===== config.mk =====
export PLATFORM = asap7
export DESIGN_NAME = pc_fetch_unit
export DESIGN_NICKNAME = d
export VERILOG_FILES = /design/src/rtl/cpu_pkg.sv /design/src/rtl/pc_fetch_unit.sv
export SDC_FILE = /design/constraint.sdc
export NUM_CORES = 1
export LEC_CHECK = 0
export ABC_AREA = 1
export BUFFER_PORTS_ARGS = -buffer_cell BUFx4_ASAP7_75t_R
export CAP_MARGIN = 20
export CORE_MARGIN = 1
export CORE_UTILIZATION = 30
export CORNER = TC
export DETAILED_ROUTE_END_ITERATION = 16
export PLACE_DENSITY = 0.49
export SLEW_MARGIN = 20
export SYNTH_ARGS = -nofsm -noshare
export SYNTH_HDL_FRONTEND = slang
export SYNTH_SLANG_ARGS = --single-unit

===== constraint.sdc =====
# times in ps, capacitances in fF
create_clock -name clk -period 480 [get_ports clk]
set_input_delay 0 -clock clk [delete_from_list [all_inputs] [get_ports clk]]
set_output_delay 0 -clock clk [all_outputs]
set_load 5 [all_outputs]

===== src/rtl/cpu_pkg.sv =====
// Shared CPU definitions: datapath widths, reset PC
// and the fetch unit state encoding.
package cpu_pkg;

   localparam int PC_W    = 8;
   localparam int INSTR_W = 8;
   localparam int CNT_W   = 16;

   localparam logic [PC_W-1:0] RESET_PC = 8'h00;

   typedef enum logic [1:0] {
      FETCH = 2'd0,
      READY = 2'd1,
      DRAIN = 2'd2
   } fetch_state_t;

endpackage


===== src/rtl/pc_fetch_unit.sv =====
// Program counter and instruction fetch unit.
// Holds pc, fetches from imem, hands instr to decode.
module pc_fetch_unit
   import cpu_pkg::*;
(
   input  logic               clk,
   input  logic               reset,
   input  logic [PC_W-1:0]    next_pc,
   input  logic               advance,
   input  logic               stall,
   input  logic               redirect,
   input  logic [PC_W-1:0]    redirect_pc,
   output logic               imem_req,
   output logic [PC_W-1:0]    imem_addr,
   input  logic               imem_ack,
   input  logic [INSTR_W-1:0] imem_data,
   output logic [PC_W-1:0]    curr_pc,
   output logic [INSTR_W-1:0] instr,
   output logic               instr_valid,
   output logic [CNT_W-1:0]   fetch_count
);

   fetch_state_t       state, state_n;
   logic [PC_W-1:0]    pc, pc_n;
   logic [PC_W-1:0]    pend, pend_n;
   logic [INSTR_W-1:0] instr_n;
   logic               valid_n;
   logic [CNT_W-1:0]   cnt_n;
   logic               req_n;
   logic               ack;

   // an ack only counts while a request is actually out
   assign ack       = imem_ack & imem_req;
   assign imem_addr = pc;
   assign curr_pc   = pc;

   // state and datapath registers
   always_ff @(posedge clk) begin
      if (reset) begin
         state       <= FETCH;
         pc          <= RESET_PC;
         pend        <= RESET_PC;
         instr       <= '0;
         instr_valid <= 1'b0;
         fetch_count <= '0;
         imem_req    <= 1'b0;
      end else begin
         state       <= state_n;
         pc          <= pc_n;
         pend        <= pend_n;
         instr       <= instr_n;
         instr_valid <= valid_n;
         fetch_count <= cnt_n;
         imem_req    <= req_n;
      end
   end

   // next-state, pc selection and handshake decisions
   always_comb begin
      state_n = state;
      pc_n    = pc;
      pend_n  = pend;
      instr_n = instr;
      valid_n = instr_valid;
      cnt_n   = fetch_count;
      unique case (state)
         FETCH: begin
            if (redirect) begin
               if (ack) begin
                  pc_n = redirect_pc;
               end else begin
                  pend_n  = redirect_pc;
                  state_n = DRAIN;
               end
            end else if (ack) begin
               instr_n = imem_data;
               valid_n = 1'b1;
               state_n = READY;
            end
         end
         READY: begin
            if (redirect) begin
               pc_n    = redirect_pc;
               valid_n = 1'b0;
               state_n = FETCH;
            end else if (advance && !stall) begin
               pc_n    = next_pc;
               valid_n = 1'b0;
               state_n = FETCH;
               if (fetch_count != '1)
                  cnt_n = fetch_count + {{(CNT_W-1){1'b0}}, 1'b1};
            end
         end
         DRAIN: begin
            valid_n = 1'b0;
            if (ack) begin
               pc_n    = redirect ? redirect_pc : pend;
               state_n = FETCH;
            end else if (redirect) begin
               pend_n = redirect_pc;
            end
         end
         default: begin
            state_n = FETCH;
            valid_n = 1'b0;
         end
      endcase
      req_n = (state_n != READY);
   end

endmodule


===== asap7_excerpts/config.mk =====
# Excerpt of asap7/config.mk
# The design's config.mk overrides what is set with ?=.
export DONT_USE_CELLS          = *x1p*_ASAP7* *xp*_ASAP7*
export DONT_USE_CELLS          += SDF* ICG*
export IO_PLACER_H             ?= M4
export IO_PLACER_V             ?= M5
export PLACE_DENSITY ?= 0.60
export MIN_ROUTING_LAYER       ?= M2
export MIN_CLK_ROUTING_LAYER   ?= M4
export MAX_ROUTING_LAYER       ?= M7

===== asap7_excerpts/tech.lef =====
# Excerpt of asap7/lef/asap7_tech_1x_201209.lef
LAYER M1
  TYPE ROUTING ;
  DIRECTION VERTICAL ;
  PITCH 0.036 ;
  WIDTH 0.018 ;
END M1
LAYER M2
  TYPE ROUTING ;
  DIRECTION HORIZONTAL ;
  WIDTH 0.018 ;
  PITCH 0.045 0.036 ;
END M2
LAYER M3
  TYPE ROUTING ;
  DIRECTION VERTICAL ;
  PITCH 0.036 ;
  WIDTH 0.018 ;
END M3
LAYER M4
  TYPE ROUTING ;
  DIRECTION HORIZONTAL ;
  PITCH 0.048 ;
  WIDTH 0.024 ;
END M4
LAYER M5
  TYPE ROUTING ;
  DIRECTION VERTICAL ;
  PITCH 0.048 ;
  WIDTH 0.024 ;
END M5
LAYER M6
  TYPE ROUTING ;
  DIRECTION HORIZONTAL ;
  PITCH 0.064 ;
  WIDTH 0.032 ;
END M6
LAYER M7
  TYPE ROUTING ;
  DIRECTION VERTICAL ;
  PITCH 0.064 ;
  WIDTH 0.032 ;
  TYPE ROUTING ;
  DIRECTION VERTICAL ;
END M7
# Excerpt of asap7/lef/asap7sc7p5t_28_R_1x_220121a.lef
SITE asap7sc7p5t
  CLASS CORE ;
  SIZE 0.054 BY 0.270 ;
END asap7sc7p5t

===== asap7_excerpts/setRC.tcl =====
# Excerpt of asap7/setRC.tcl
# kohm/um and fF/um, for estimates until the routed wires are extracted.
set_layer_rc -layer M2 -resistance 4.62311E-02 -capacitance 1.84542E-01
set_layer_rc -layer M3 -resistance 3.63251E-02 -capacitance 1.53955E-01
set_layer_rc -layer M4 -resistance 2.03083E-02 -capacitance 1.89434E-01
set_layer_rc -layer M5 -resistance 1.93005E-02 -capacitance 1.71593E-01
set_layer_rc -layer M6 -resistance 1.18619E-02 -capacitance 1.76146E-01
set_layer_rc -layer M7 -resistance 1.25311E-02 -capacitance 1.47030E-01
set_wire_rc -signal -resistance 3.23151E-02 -capacitance 1.73323E-01
set_wire_rc -clock -resistance 5.13971E-02 -capacitance 1.44549E-01

===== asap7_excerpts/cells.lib =====
/* An excerpt, not the whole library; the values are those that the flow read. It holds, for a
   selection of cell families, the type with the most instances after synthesis of the first run.
   Some cells of the worst setup path after synthesis of the first run are included. Some of that
   path's arcs have their delay table, with only the index points near the path's slews and loads.
   Where several tables fit an arc's edges, the slowest sets its delay; tables that set no delay on
   this path are left out. The other tables are samples, cut to their first index points. All files
   have the units and conditions of the first. Other cells, attributes and tables are omitted. */
/* asap7/lib/NLDM/asap7sc7p5t_AO_RVT_TT_nldm_211120.lib.gz */
library (asap7sc7p5t_AO_RVT_TT_nldm_211120) {
  delay_model : table_lookup;
  capacitive_load_unit (1,ff);
  leakage_power_unit : "1pW";
  time_unit : "1ps";
  voltage_unit : "1V";
  input_threshold_pct_fall : 50;
  input_threshold_pct_rise : 50;
  nom_temperature : 25;
  nom_voltage : 0.7;
  output_threshold_pct_fall : 50;
  output_threshold_pct_rise : 50;
  slew_lower_threshold_pct_fall : 10;
  slew_lower_threshold_pct_rise : 10;
  slew_upper_threshold_pct_fall : 90;
  slew_upper_threshold_pct_rise : 90;
  operating_conditions (PVT_0P7V_25C) {
    process : 1;
    temperature : 25;
    voltage : 0.7;
  }
  lu_table_template (delay_template_7x7_x1) {
    variable_1 : input_net_transition;
    variable_2 : total_output_net_capacitance;
  }
  cell (AOI21x1_ASAP7_75t_R) {
    area : 0.11664;
    leakage_power () {
      value : 126.959;
    }
    pin (Y) {
      direction : output;
      function : "(!A1 * !B) + (!A2 * !B)";
      timing () {
        related_pin : "B";
        timing_sense : negative_unate;
        timing_type : combinational;
        when : "(A1 * !A2)";
        cell_rise (delay_template_7x7_x1) {
          index_1 ("10, 20");
          index_2 ("0.36, 0.72, 1.44");
          values ( \
            "10.3047, 11.7541, 14.7002", \
            "13.0771, 14.8806, 17.9231" \
          );
        }
      }
    }
    pin (A1) {
      direction : input;
      capacitance : 1.11252;
    }
    pin (A2) {
      direction : input;
      capacitance : 0.963289;
    }
    pin (B) {
      direction : input;
      capacitance : 1.13437;
    }
  }
}
/* asap7/lib/NLDM/asap7sc7p5t_INVBUF_RVT_TT_nldm_220122.lib.gz */
library (asap7sc7p5t_INVBUF_RVT_TT_nldm_211120) {
  lu_table_template (delay_template_7x7_x1) {
    variable_1 : input_net_transition;
    variable_2 : total_output_net_capacitance;
  }
  cell (BUFx6f_ASAP7_75t_R) {
    area : 0.1458;
    pin (Y) {
      direction : output;
      function : "A";
      timing () {
        related_pin : "A";
        timing_sense : positive_unate;
        timing_type : combinational;
        cell_rise (delay_template_7x7_x1) {
          index_1 ("10, 20, 40");
          index_2 ("5.76, 11.52");
          values ( \
            "18.8364, 23.095", \
            "22.1322, 26.3731", \
            "27.1907, 31.4782" \
          );
        }
      }
    }
    pin (A) {
      direction : input;
      capacitance : 1.20287;
    }
  }
  cell (INVx1_ASAP7_75t_R) {
    area : 0.04374;
    leakage_power () {
      value : 51.1588;
    }
    pin (Y) {
      direction : output;
      function : "!A";
    }
    pin (A) {
      direction : input;
      capacitance : 0.619928;
    }
  }
  cell (INVx3_ASAP7_75t_R) {
    area : 0.0729;
    pin (Y) {
      direction : output;
      function : "!A";
      timing () {
        related_pin : "A";
        timing_sense : negative_unate;
        timing_type : combinational;
        cell_rise (delay_template_7x7_x1) {
          index_1 ("20, 40, 80");
          index_2 ("1.44, 2.88");
          values ( \
            "9.74644, 12.6132", \
            "12.9711, 17.0825", \
            "17.4145, 23.0968" \
          );
        }
      }
    }
    pin (A) {
      direction : input;
      capacitance : 1.76686;
    }
  }
}
/* asap7/lib/NLDM/asap7sc7p5t_OA_RVT_TT_nldm_211120.lib.gz */
library (asap7sc7p5t_OA_RVT_TT_nldm_211120) {
  lu_table_template (delay_template_7x7_x1) {
    variable_1 : input_net_transition;
    variable_2 : total_output_net_capacitance;
  }
  power_lut_template (power_template_7x7_x1) {
    variable_1 : input_transition_time;
    variable_2 : total_output_net_capacitance;
  }
  cell (OA21x2_ASAP7_75t_R) {
    area : 0.10206;
    leakage_power () {
      value : 177.822;
    }
    pin (Y) {
      direction : output;
      function : "(A1 * B) + (A2 * B)";
      internal_power () {
        related_pin : "B";
        when : "(!A1 * A2)";
        rise_power (power_template_7x7_x1) {
          index_1 ("5, 10");
          index_2 ("1.44, 2.88");
          values ( \
            "0.171632, 0.179926", \
            "0.167973, 0.176017" \
          );
        }
      }
    }
    pin (A1) {
      direction : input;
      capacitance : 0.554684;
    }
    pin (A2) {
      direction : input;
      capacitance : 0.584891;
    }
    pin (B) {
      direction : input;
      capacitance : 0.572654;
    }
  }
  cell (OAI21x1_ASAP7_75t_R) {
    area : 0.11664;
    pin (Y) {
      direction : output;
      function : "(!A1 * !A2) + (!B)";
      timing () {
        related_pin : "A2";
        timing_sense : negative_unate;
        timing_type : combinational;
        cell_fall (delay_template_7x7_x1) {
          index_1 ("20, 40");
          index_2 ("0.72, 1.44");
          values ( \
            "11.1191, 13.4981", \
            "14.0621, 16.9359" \
          );
        }
      }
    }
    pin (A1) {
      direction : input;
      capacitance : 1.1124;
    }
    pin (A2) {
      direction : input;
      capacitance : 0.952497;
    }
    pin (B) {
      direction : input;
      capacitance : 1.25069;
    }
  }
}
/* asap7/lib/NLDM/asap7sc7p5t_SEQ_RVT_TT_nldm_220123.lib */
library (asap7sc7p5t_SEQ_RVT_TT_nldm_220123) {
  lu_table_template (delay_template_7x7) {
    variable_1 : input_net_transition;
    variable_2 : total_output_net_capacitance;
  }
  power_lut_template (passive_power_template_7x1) {
    variable_1 : input_transition_time;
  }
  cell (DFFHQNx1_ASAP7_75t_R) {
    area : 0.2916;
    leakage_power () {
      value : 229.737;
    }
    pin (QN) {
      direction : output;
      function : "IQN";
      timing () {
        related_pin : "CLK";
        timing_sense : non_unate;
        timing_type : rising_edge;
        cell_fall (delay_template_7x7) {
          index_1 ("5, 10");
          index_2 ("2.88, 5.76");
          values ( \
            "58.9449, 71.3712", \
            "60.6831, 73.1098" \
          );
        }
      }
    }
    pin (CLK) {
      direction : input;
      capacitance : 0.474736;
      internal_power () {
        when : "(!D * !QN)";
        fall_power (passive_power_template_7x1) {
          index_1 ("5, 10, 20");
          values ( \
            "0.573837, 0.570405, 0.564506" \
          );
        }
      }
    }
    pin (D) {
      direction : input;
      capacitance : 0.558822;
    }
    ff (IQN,IQNN) {
      clocked_on : "CLK";
      next_state : "!D";
    }
  }
}
/* asap7/lib/NLDM/asap7sc7p5t_SIMPLE_RVT_TT_nldm_211120.lib.gz */
library (asap7sc7p5t_SIMPLE_RVT_TT_nldm_211120) {
  lu_table_template (delay_template_7x7_x1) {
    variable_1 : input_net_transition;
    variable_2 : total_output_net_capacitance;
  }
  cell (NAND2x2_ASAP7_75t_R) {
    area : 0.1458;
    pin (Y) {
      direction : output;
      function : "(!A) + (!B)";
      timing () {
        related_pin : "B";
        timing_sense : negative_unate;
        timing_type : combinational;
        cell_rise (delay_template_7x7_x1) {
          index_1 ("20, 40");
          index_2 ("1.44, 2.88, 5.76");
          values ( \
            "13.4508, 16.9193, 22.8014", \
            "17.9853, 22.6464, 30.0821" \
          );
        }
      }
    }
    pin (A) {
      direction : input;
      capacitance : 1.92205;
    }
    pin (B) {
      direction : input;
      capacitance : 2.03952;
    }
  }
  cell (NOR2x1_ASAP7_75t_R) {
    area : 0.08748;
    leakage_power () {
      value : 82.0628;
    }
    pin (Y) {
      direction : output;
      function : "(!A * !B)";
    }
    pin (A) {
      direction : input;
      capacitance : 1.00136;
    }
    pin (B) {
      direction : input;
      capacitance : 1.01718;
    }
  }
  cell (NOR2x2_ASAP7_75t_R) {
    area : 0.1458;
    pin (Y) {
      direction : output;
      function : "(!A * !B)";
      timing () {
        related_pin : "A";
        timing_sense : negative_unate;
        timing_type : combinational;
        cell_rise (delay_template_7x7_x1) {
          index_1 ("20, 40");
          index_2 ("5.76, 11.52");
          values ( \
            "22.3175, 33.6461", \
            "27.1956, 38.9716" \
          );
        }
      }
    }
    pin (A) {
      direction : input;
      capacitance : 1.93079;
    }
    pin (B) {
      direction : input;
      capacitance : 2.05083;
    }
  }
}

Yosys cells after proc, flatten, opt, wreduce, memory -nomap -nowiden
Cells that the tools add are included.

operators by class
  bitwise logic cells = 2
  mux-type cells = 23
  equal/unequal tests = 11
  reduce and logical (&&, ||, !) cells = 10
  add/subtract/negate cells = 1

operator list
  cell                                            count
  2-to-1 mux 8 bit                                9
  one-hot mux 8 bit (3 select lines)              1
  adder 16 x 1 -> 16 bit (second input constant)  1
  != test 16 bit (second input constant)          1
  one-hot mux 8 bit (2 select lines)              1
  2-to-1 mux 2 bit                                6
  != test 2 bit (second input constant)           6
  AND reduction 4 bit                             2
  one-hot mux 2 bit (3 select lines)              1
  AND reduction 3 bit                             2
  AND reduction 5 bit                             1
  2-to-1 mux 1 bit                                4
  != test 3 bit (second input constant)           1
  nonzero test 3 bit                              1
  == test 2 x 1 -> 1 bit (second input constant)  1
  == test 2 bit (second input constant)           1
  zero test 2 bit                                 1
  != test 2 x 1 -> 1 bit (second input constant)  1
  one-hot mux 1 bit (2 select lines)              1
  nonzero test 2 bit                              1
  AND 1 bit                                       1
  logical AND 1 bit                               1
  zero test 1 bit                                 1
  inverter 1 bit                                  1

word-level totals
  bits in registers = 44
  output and inout bits = 42
  input port bits = 30
  word-level logic and storage cells = 54

Depth between registers and ports, before layout
Gate-level depths: netlist of the first run.

  depth in word-level cells = 6
  mapped depth = 8
  mapped depth without buffers = 8

Worst setup path before layout of the first run
Ideal clock, no wire load.

  path type = register to register
  from = reg state[1]
  to = reg pc[5] (netlist: curr_pc[5])
  clock period less this slack = 246.0 ps
  data arrival time = 225.2 ps
  required time = 459.2 ps
  buffers on the path = 1
  slack = 234.0 ps
  cell stages (with the launch flop) = 9
  setup time = 20.8 ps
  path through = DFFHQNx1 -> INVx3 -> NOR2x2 -> NAND2x2 -> NOR2x2 -> NOR2x2 -> BUFx6f -> OAI21x1 -> AOI21x1

between the ends
  cells in the longest elaborated chain, start to end = 3
  elaborated cells on any way between the ends = 10
  classes of those cells = 6 x eq/ne; 1 x mux; 3 x reduce/logical

RTL lines
  element                                                 RTL line             text
  start, declared                                         pc_fetch_unit.sv:23  fetch_state_t state, state_n;
  start signal, assigned                                  pc_fetch_unit.sv:48  state <= state_n;
  == test 2 x 1 -> 1 bit (tied with other cells)          pc_fetch_unit.sv:66  unique case (state)
  != test 3 bit (no source line) (tied with other cells)  n/a
  AND reduction 5 bit (no source line)                    n/a
  end signal, assigned                                    pc_fetch_unit.sv:49  pc <= pc_n;
  end, declared                                           pc_fetch_unit.sv:24  logic [PC_W-1:0] pc, pc_n;

Parallel ways exist; a longest one is shown, timed or not.
A chain may end at the register's enable or synchronous reset.

Worst setup path after layout of the first run
  from = reg state[0]
  to = reg pc[5] (netlist: curr_pc[5])

The elaborated chain is that of the path after synthesis.

Cells and area after synthesis of the first run, for the excerpt's cell types
instances and area
  cell type                      count  area (µm²)
  INVx1                          58     2.537
  NOR2x1                         46     4.024
  DFFHQNx1                       44     12.830
  OA21x2                         41     4.184
  AOI21x1                        34     3.966
  OAI21x1                        23     2.683
  NOR2x2                         5      0.729
  NAND2x2                        2      0.292
  INVx3                          2      0.146
  BUFx6f                         1      0.146
  types not in the excerpt (13)  88     7.902
  total                          344    39.439

Cell delays on the worst setup path before layout of the first run
Ideal clock, no wire load.

launch
  path type = register to register
  launch clock arrival = 0.0 ps

arc by arc
  cell type  arc        transitions   input slew (ps)  load capacitance (fF)  arc delay (ps)
  DFFHQNx1   CLK -> QN  rise -> fall  0.0              3.72                   60.8
  INVx3      A -> Y     fall -> rise  40.3             2.60                   16.3
  NOR2x2     B -> Y     rise -> fall  18.3             6.60                   20.8
  NAND2x2    B -> Y     fall -> rise  34.8             4.97                   26.3
  NOR2x2     B -> Y     rise -> fall  31.0             3.69                   19.2
  NOR2x2     A -> Y     fall -> rise  23.6             6.92                   25.5
  BUFx6f     A -> Y     rise -> rise  36.0             10.70                  29.8
  OAI21x1    A2 -> Y    rise -> fall  20.5             1.13                   12.6
  AOI21x1    B -> Y     fall -> rise  19.1             0.56                   13.8

at the end point
  data arrival time = 225.2 ps
  required time = 459.2 ps
  slack = 234.0 ps

==> impl_metrics.csv, run 1 <==
group,metric,value,unit
pwr,peakVddDrop,1.49,mV
timing,rsz0062_at_grt,"false",
synthesis,syn-num-nets,374,
placed_design,place_area,47.6,um^2
synthesis,synth.top_cell.area_share,32.5,%
timing,hold_violations,0,
synthesis,yosys_warnings,1,
min_path,hold_class,"in2reg",
clock_tree,cts_resized,0,
floorplanning,die_y,13.5,um
detailed_routing,drt-initial-drc-count,36,
synthesis,synthCells,344,
grt,grt_pass1_wl,1310,um
synthesis,synthTopCellsByArea,"DFFHQNx1 33%, OA21x2 11%, NOR2x1 10%",
floorplanning,core_area,129,um^2
synthesis,synth_top_cell_by_area,"DFFHQNx1",
timing,finalCriticalPeriod,295,ps
grt,grt_max_degree,25,
clock_tree,htree_levels,2,
timing,setup_tns,0,ps
timing,worst_pin_slew,206,ps
finish,area_growth,29.8,%
min_path,hold_path_startpoint,"redirect",
clock_tree,clockRootBuffer,"BUFx4",
finish,stdcell_area,51.2,um^2
grt,overflow,0,
detailed_routing,viasPerCell,5.54,
detailed_routing,drc_errors,0,
synthesis,synth-seq-area-share,32.5,%
finish,drive_gt1_share,40.9,%
timing,skew,2.78,ps
floorplanning,rows,42,
clock_tree,cts-hold-fix-buffers,39,
clock_tree,clock_sinks,44,
min_path,whs_endpoint,"pend[6]",
detailed_routing,ant_nets,0,
detailed_routing,wl_m2,318,um
detailed_routing,wl_m3,403,um
critical_path,required,524,ps
critical_path,r2r-end,"curr_pc[5]",
placed_design,io_buffers,71,
finish,antenna_cells,0,
critical_path,worstSetupPathType,"reg2reg",
clock_tree,cts_tree,"built",
finish,final_common_cell,"BUFx4",
flow_run,timing.max_cap.violations,0,
detailed_routing,firstDrtPassIters,2,
grt,track_usage,5.67,%
timing,slew_violations,0,
floorplanning,initial_core_util,30.5,%
synthesis,syn_area,39.4,um^2
floorplanning,num_io_pins,72,
floorplanning,dieArea,181,um^2
clock_tree,clk_pin_slew,24,ps
clock_tree,numCtsBuffers,5,
placed_design,hpwl,612,um
timing,finalSetupViolCount,0,
critical_path,reg2reg_depth,6,
floorplanning,die_w,13.5,um
finish,final_cell_mix,"76 x BUFx4, 58 x INVx1, 46 x NOR2x1",
timing,clock.fmax,3400,MHz
clock_tree,cts_setup_buffers,0,
critical_path,ff2ff_setup_slack,185,ps
synthesis,synth_seq_cells,44,
detailed_routing,avgRoutedWirePerCell,1.53,um
detailed_routing,wl,804,um
grt,first_global_vias,2911,
placed_design,gp_congestion,0.516,
timing,min_period_over_period,61.4,%
critical_path,worstPathArrival,338,ps
pwr,p_leak,0.0470,uW
critical_path,crit_path_end_kind,"register",
clock_tree,cts_max_path_buffers,2,
critical_path,timing.rr.start,"state[0]",
run_status,status,"finished clean",
finish,nNetsFinal,472,
detailed_routing,via_count,2921,
pwr,powerDensity,4830,mW/mm^2
critical_path,cp_max_fo,24,
timing,relSlewSlack,35.5,%
detailed_routing,wl_m4,43,um
min_path,hold_path_depth,3,
critical_path,start_kind,"register",
synthesis,yosysUniqueCellTypes,23,
clock_tree,insertion_delay,57,ps
synthesis,syn_area_per_cell,0.115,um^2
metal layers:
layer | GRT usage (%) | share of wire (%) | vias up
M1 | - | - | 1272
M2 | 11.7 | 40 | 1498
M3 | 11.7 | 50 | 95
M4 | 2.03 | 5.3 | 56
M5 | 2.22 | 4.9 | 0
M6 | 0 | 0 | 0
M7 | 0 | 0 | -
synth_stat cells:
cell      instances
INVx1            58
NOR2x1           46
DFFHQNx1         44
OA21x2           41
AOI21x1          34
NAND2x1          28
OAI21x1          23
AO21x1           19
BUFx2            13
AND2x2            8
BUFx3             5
NOR2x2            5
AND3x1            4
INVx2             3
NAND3x1           3
INVx3             2
NAND2x2           2
AOI211x1          1
BUFx4f            1
BUFx6f            1
NOR3x1            1
OR3x1             1
XOR2x2            1
sequential cells by signal, indices dropped and copies added (netlist names):
| signal | flops |
|---|---|
| state | 2 |
| instr_valid | 1 |
| pend | 8 |
| curr_pc | 8 |
| instr | 8 |
| fetch_count | 16 |
| imem_req | 1 |
critical path, cell delays in order, from the launching register on:
cell,delay (ps)
DFFHQNx1,72
INVx1,17
NOR2x1,93
OAI21x1,28
AO21x1,33
OA21x2,22
AOI21x1,12
report_power, final:
part	switching, uW	leakage [uW]	internal, uW
clock	34.8	0.000870	26.8
sequential	2.47	0.00978	115
combinational	35.0	0.0364	32.6
layout make-up:
type	instances	area (um^2)
Tap cell	84	2.45
Timing Repair Buffer	111	10.2
Fill cell	724	78.0
Sequential cell	44	12.8
Clock buffer	8	0.773
Inverter	63	2.86
Multi-Input combinational cell	217	22.1
cell families (layout without fill, tap and decap cells):
family / count (synthesis) / after routing / synth area share [%]
AO/OA/AOI/OAI: 118 / 118 / 32.1
XOR/XNOR: 1 / 1 / 0.407
buffers and inverters: 83 / 182 / 11.4
flip-flops: 44 / 44 / 32.5
AND/OR/NAND/NOR: 98 / 98 / 23.5
stage by stage:
stage | worst slack [ps] | hold WS, ps | cells | total power, uW | utilization (%)
after global routing | 172 | 0.494 | 527 | 256 | 39.6
after global placement | 186 | 34.8 | 480 | 185 | 36.8
after detailed placement | 185 | 34.9 | 480 | 185 | 36.8
after floorplan | 234 | 10.8 | 344 | 169 | -
final | 185 | 3.35 | 527 | 247 | 39.6
after CTS | 184 | 0.396 | 527 | 250 | 39.6
how the worst max path moves through the flow:
| stage | startpoint | endpoint | cells after the start |
|---|---|---|---|
| CTS | state[0] | curr_pc[5] | 6 |
| global placement | state[0] | curr_pc[3] | 6 |
| global route | state[1] | curr_pc[0] | 7 |
| detailed placement | state[0] | curr_pc[0] | 6 |
| floorplan | state[1] | curr_pc[5] | 8 |
| finish | state[0] | curr_pc[5] | 6 |
(Power assumes the default switching activity.)
==> run 2: changes to the inputs <==
- PLACE_DENSITY: 0.49 -> 0.51
- clock period: 480 -> 250 ps (I/O delays scaled with it)
==> impl_metrics.csv, run 2 (synthesis results as in run 1) <==
group,metric,value,unit
timing,clock.fmax,4180,MHz
run_status,status,"finished clean",
placed_design,gp_congestion,0.508,
clock_tree,clock_sinks,44,
timing,slew_violations,0,
placed_design,dp_slack,5.94,ps
finish,area_growth,35.3,%
critical_path,crit_chain,"NOR2x1 -> NAND2x2 -> NOR2x2 -> AND2x2 -> NOR2x2 -> NAND2x1 -> AOI21x1",
finish,final_cell_mix,"76 x BUFx4, 58 x INVx1, 46 x NOR2x1",
floorplanning,initial_core_util,30.5,%
timing,skew,3.33,ps
pwr,powerDensity,9510,mW/mm^2
finish,regMostFlops,"fetch_count",
critical_path,timing.rr.start,"fetch_count[1]",
clock_tree,clk_pin_slew,27,ps
detailed_routing,firstDrtPassIters,4,
grt,grt_max_degree,25,
timing,finalCriticalPeriod,239,ps
detailed_routing,wl_m2,327,um
clock_tree,cts_max_path_buffers,2,
timing,rsz0062_at_grt,"false",
min_path,hold_path_depth,5,
detailed_routing,viasPerCell,5.56,
detailed_routing,avgRoutedWirePerCell,1.51,um
finish,final_common_cell,"BUFx4",
floorplanning,dieArea,181,um^2
min_path,hold_path_startpoint,"next_pc[0]",
detailed_routing,via_count,3037,
detailed_routing,drt-initial-drc-count,46,
floorplanning,rows,42,
floorplanning,num_io_pins,72,
timing,setup_slack,10.9,ps
timing,hold_violations,0,
floorplanning,core_area,129,um^2
timing,finalSetupViolCount,0,
placed_design,io_buffers,71,
clock_tree,cts_tree,"built",
detailed_routing,wl_m4,48,um
critical_path,r2r-end,"fetch_count[11]",
min_path,hold_class,"in2reg",
grt,grt_pass1_wl,1370,um
critical_path,critPathMostFrequentCell,"NOR2x2",
detailed_routing,drc_errors,0,
critical_path,ff2ff_setup_slack,11,ps
grt,track_usage,5.90,%
detailed_routing,wl,825,um
clock_tree,numCtsBuffers,5,
timing,setup_tns,0,ps
pwr,p_leak,0.0517,uW
detailed_routing,wl_m3,409,um
critical_path,crit_path_end_kind,"register",
finish,drive_gt1_share,43.5,%
grt,overflow,0,
finish,nNetsFinal,491,
clock_tree,clockRootBuffer,"BUFx4",
placed_design,hpwl,648,um
clock_tree,htree_levels,2,
critical_path,slowest_stage,"DFFHQNx1",
critical_path,worstSetupPathType,"reg2reg",
critical_path,worstPathArrival,285,ps
critical_path,start_kind,"register",
clock_tree,insertion_delay,58,ps
finish,largest_reg_flops,16,
grt,first_global_vias,3037,
flow_run,timing.max_cap.violations,0,
min_path,whs_endpoint,"curr_pc[0]",
detailed_routing,ant_nets,0,
critical_path,max_stage_delay,61,ps
timing,worst_pin_slew,74.7,ps
timing,relSlewSlack,76.7,%
critical_path,cp_max_fo,6,
critical_path,reg2reg_depth,7,
floorplanning,die_w,13.5,um
floorplanning,die_y,13.5,um
timing,min_period_over_period,95.6,%
finish,antenna_cells,0,
pwr,peakVddDrop,2.36,mV
critical_path,required,296,ps
[run 2: what timing repair did]
item	in CTS	in global routing
resized for setup	0	1
setup endpoints to repair	0	6
hold buffers	34	0
setup buffers	0	4
endpoints found under the hold margin	33	0
[run 2: layer usage]
metal / share of wire, % / up-vias / global-route usage [%]
M7: 0.12 / - / 0
M6: 0 / 2 / 0
M5: 4.7 / 3 / 2.10
M4: 5.8 / 52 / 2.10
M3: 50 / 107 / 12.3
M2: 40 / 1563 / 12.2
M1: - / 1310 / -
[run 2: final cells by class]
type	count	area [um^2]
Clock buffer	8	1.04
Multi-Input combinational cell	217	22.1
Sequential cell	44	12.8
Fill cell	693	75.8
Timing Repair Buffer	130	12.1
Tap cell	84	2.45
Inverter	63	2.86
[run 2: worst max-delay path by stage]
stage,startpoint,to,slack (ps),depth (start not counted)
2_1_floorplan,state[1],curr_pc[5],4,8
3_3_place_gp,state[0],fetch_count[5],9,6
3_5_place_dp,state[0],fetch_count[5],6,6
4_1_cts,state[0],fetch_count[5],8,6
5_1_grt,fetch_count[1],fetch_count[11],0.1,7
6_report,fetch_count[1],fetch_count[11],11,7
[run 2: stage by stage]
| stage | hold slack [ps] | std cells | power [uW] | area, um^2 | utilization [%] |
|---|---|---|---|---|---|
| floorplan | 10.8 | 344 | 324 | 39.4 | - |
| global placement | 34.9 | 500 | 358 | 49.4 | 38.3 |
| detailed placement | 35.1 | 500 | 358 | 49.4 | 38.3 |
| CTS | 1.90 | 542 | 509 | 53.0 | 41.0 |
| global route | 1.82 | 546 | 524 | 53.4 | 41.3 |
| finish | 2.60 | 546 | 508 | 53.4 | 41.3 |
[run 2: worst max-delay path: cells and delay by family (launching register included)]
| family | cells | cell delay [ps] |
|---|---|---|
| AOI/OAI and AO/OA | 1 | 12 |
| DFF | 1 | 61 |
| and+or+nand+nor | 6 | 150 |
[run 2: where the power goes]
part	internal, uW	leakage, uW	switching [uW]	total (uW)
sequential	221	0.00978	4.53	226
combinational	65.4	0.0406	68.4	134
clock	77.0	0.00135	70.9	148
total	364	0.0517	144	508
==> run 3: changes to the inputs <==
- clock period: 250 -> 210 ps (I/O delays scaled with it)
==> impl_metrics.csv, run 3 (synthesis results as in run 1) <==
group,metric,value,unit
finish,stdcell_area,59.8,um^2
detailed_routing,wl_m3,441,um
placed_design,place_area,53.3,um^2
detailed_routing,wl_m2,336,um
pwr,switching_share,30.5,%
timing,min_period_over_period,109,%
clock_tree,cts_tree,"built",
floorplanning,die_w,13.5,um
detailed_routing,viasPerCell,5.39,
placed_design,hpwl,664,um
clock_tree,clock_sinks,44,
critical_path,cp-endpoint,"fetch_count[6]",
timing,setup_slack,-18.0,ps
pwr,peakVddDrop,3.39,mV
timing,relSlewSlack,78.0,%
detailed_routing,avgRoutedWirePerCell,1.44,um
detailed_routing,drc_errors,0,
critical_path,crit_path_end_kind,"register",
pwr,p_leak,0.0646,uW
finish,fin_util,46.3,%
grt,track_usage,6.12,%
timing,setup_tns,-365,ps
detailed_routing,wl,864,um
placed_design,gp_congestion,0.505,
grt,grt_pass1_wl,1430,um
placed_design,io_buffers,71,
clock_tree,numCtsBuffers,5,
grt,first_global_vias,3290,
pwr,clkPwrFrac,24.4,%
critical_path,reg2reg_depth,9,
run_status,status,"complete, but fails checks",
pwr,p_int,417,uW
finish,regArea,12.8,um^2
grt,overflow,0,
finish,antenna_cells,0,
critical_path,worstSetupPathType,"reg2reg",
finish,final_cell_mix,"75 x BUFx4, 60 x BUFx3, 54 x INVx1",
timing,hold_violations,0,
floorplanning,initial_core_util,30.5,%
critical_path,timing.rr.start,"fetch_count[1]",
critical_path,crit_start,"fetch_count[1]",
critical_path,worstPathArrival,274,ps
grt,grt_max_degree,19,
clock_tree,clockRootBuffer,"BUFx4",
timing,holdWs,1.42,ps
critical_path,r2r-end,"fetch_count[6]",
clock_tree,cts_max_path_buffers,2,
finish,regMostFlops,"fetch_count",
timing,finalCriticalPeriod,228,ps
critical_path,required,256,ps
clock_tree,insertion_delay,59,ps
clock_tree,htree_levels,2,
floorplanning,num_io_pins,72,
timing,skew,4.36,ps
pwr,powerDensity,10000,mW/mm^2
pwr,p_sw,183,uW
floorplanning,die_y,13.5,um
timing,finalSetupViolCount,32,
run_status,violations,"setup timing",
critical_path,crit_chain,"NOR2x1 -> NAND2x2 -> BUFx6f -> NOR2x2 -> NAND2x1 -> NOR2x1 -> NAND2x1 -> NAND2x1 -> NOR2x1",
detailed_routing,via_count,3224,
finish,largest_reg_flops,16,
critical_path,start_kind,"register",
finish,drive_gt1_share,51.8,%
timing,clock.fmax,4390,MHz
floorplanning,dieArea,181,um^2
floorplanning,core_area,129,um^2
clock_tree,clk_pin_slew,28,ps
timing,rsz0062_at_grt,"true",
critical_path,max_stage_delay,61,ps
pwr,power_frac_comb,30.8,%
detailed_routing,wl_m4,51,um
timing,worst_pin_slew,70.4,ps
detailed_routing,ant_nets,0,
pwr,power_frac_seq,44.8,%
critical_path,cp_max_fo,4,
finish,final_common_cell,"BUFx4",
finish,area_growth,51.6,%
finish,fillers,705,
detailed_routing,firstDrtPassIters,4,
finish,multi_input_area,23.0,um^2
timing,slew_violations,0,
flow_run,timing.max_cap.violations,0,
min_path,hold_class,"in2reg",
critical_path,slowest_stage,"DFFHQNx1",
floorplanning,rows,42,
finish,nNetsFinal,543,
detailed_routing,drt-initial-drc-count,38,
critical_path,ff2ff_setup_slack,-18,ps
run 3: area by class of cell:
type                       instances  share of cell area (%)
tap                               84                    4.10
sequential                        44                    21.5
timing repair buffer             181                    29.6
clock buffer                       6                    1.05
inverter                          63                    4.97
clock inverter                     2                   0.293
multi-input combinational        218                    38.5
run 3: worst min path at each step:
stage	endpoint	cells after the start	from
after floorplan	instr[0]	1	imem_data[0]
after global placement	instr[7]	2	imem_data[7]
after detailed placement	instr[3]	2	imem_data[3]
after CTS	curr_pc[5]	5	next_pc[5]
after global routing	curr_pc[7]	5	next_pc[7]
final	curr_pc[5]	5	next_pc[5]
run 3: timing repair:
action,CTS,global route
setup endpoints to repair,34,43
setup buffers,16,3
hold endpoints to repair,30,0
gates cloned,0,1
pin swaps,16,11
hold buffers,32,0
resized for setup,21,10
run 3: per-stage QoR:
step | cells | power [uW] | setup WS (ps)
final | 598 | 600 | -18.0
after global placement | 538 | 437 | -22.4
after CTS | 594 | 599 | -18.4
after floorplan | 344 | 388 | -36.0
after global routing | 598 | 619 | -28.2
after detailed placement | 538 | 437 | -27.0
run 3: power by group through the flow:
| stage | Combinational [uW] | Sequential (uW) | Clock [uW] |
|---|---|---|---|
| 2_1_floorplan | 108 | 279 | 0 |
| 3_3_place_gp | 157 | 280 | 0 |
| 3_5_place_dp | 158 | 280 | 0 |
| 4_1_cts | 181 | 269 | 149 |
| 5_1_grt | 193 | 269 | 157 |
| 6_report | 185 | 269 | 147 |
run 3: worst max-delay path: cells and delay by family, from the launching register on:
family,cells,cell delay (ps)
simple gates,8,130
buf+inv,1,22
flops,1,61
run 3: per-layer routing:
| layer | vias to the layer above | part of all wire, % | global-route usage (%) |
|---|---|---|---|
| M1 | 1413 | - | - |
| M2 | 1635 | 39 | 12.6 |
| M3 | 128 | 51 | 13.2 |
| M4 | 48 | 5.9 | 1.97 |
| M5 | 0 | 3.9 | 1.75 |
| M6 | 0 | 0 | 0 |
| M7 | - | 0 | 0 |
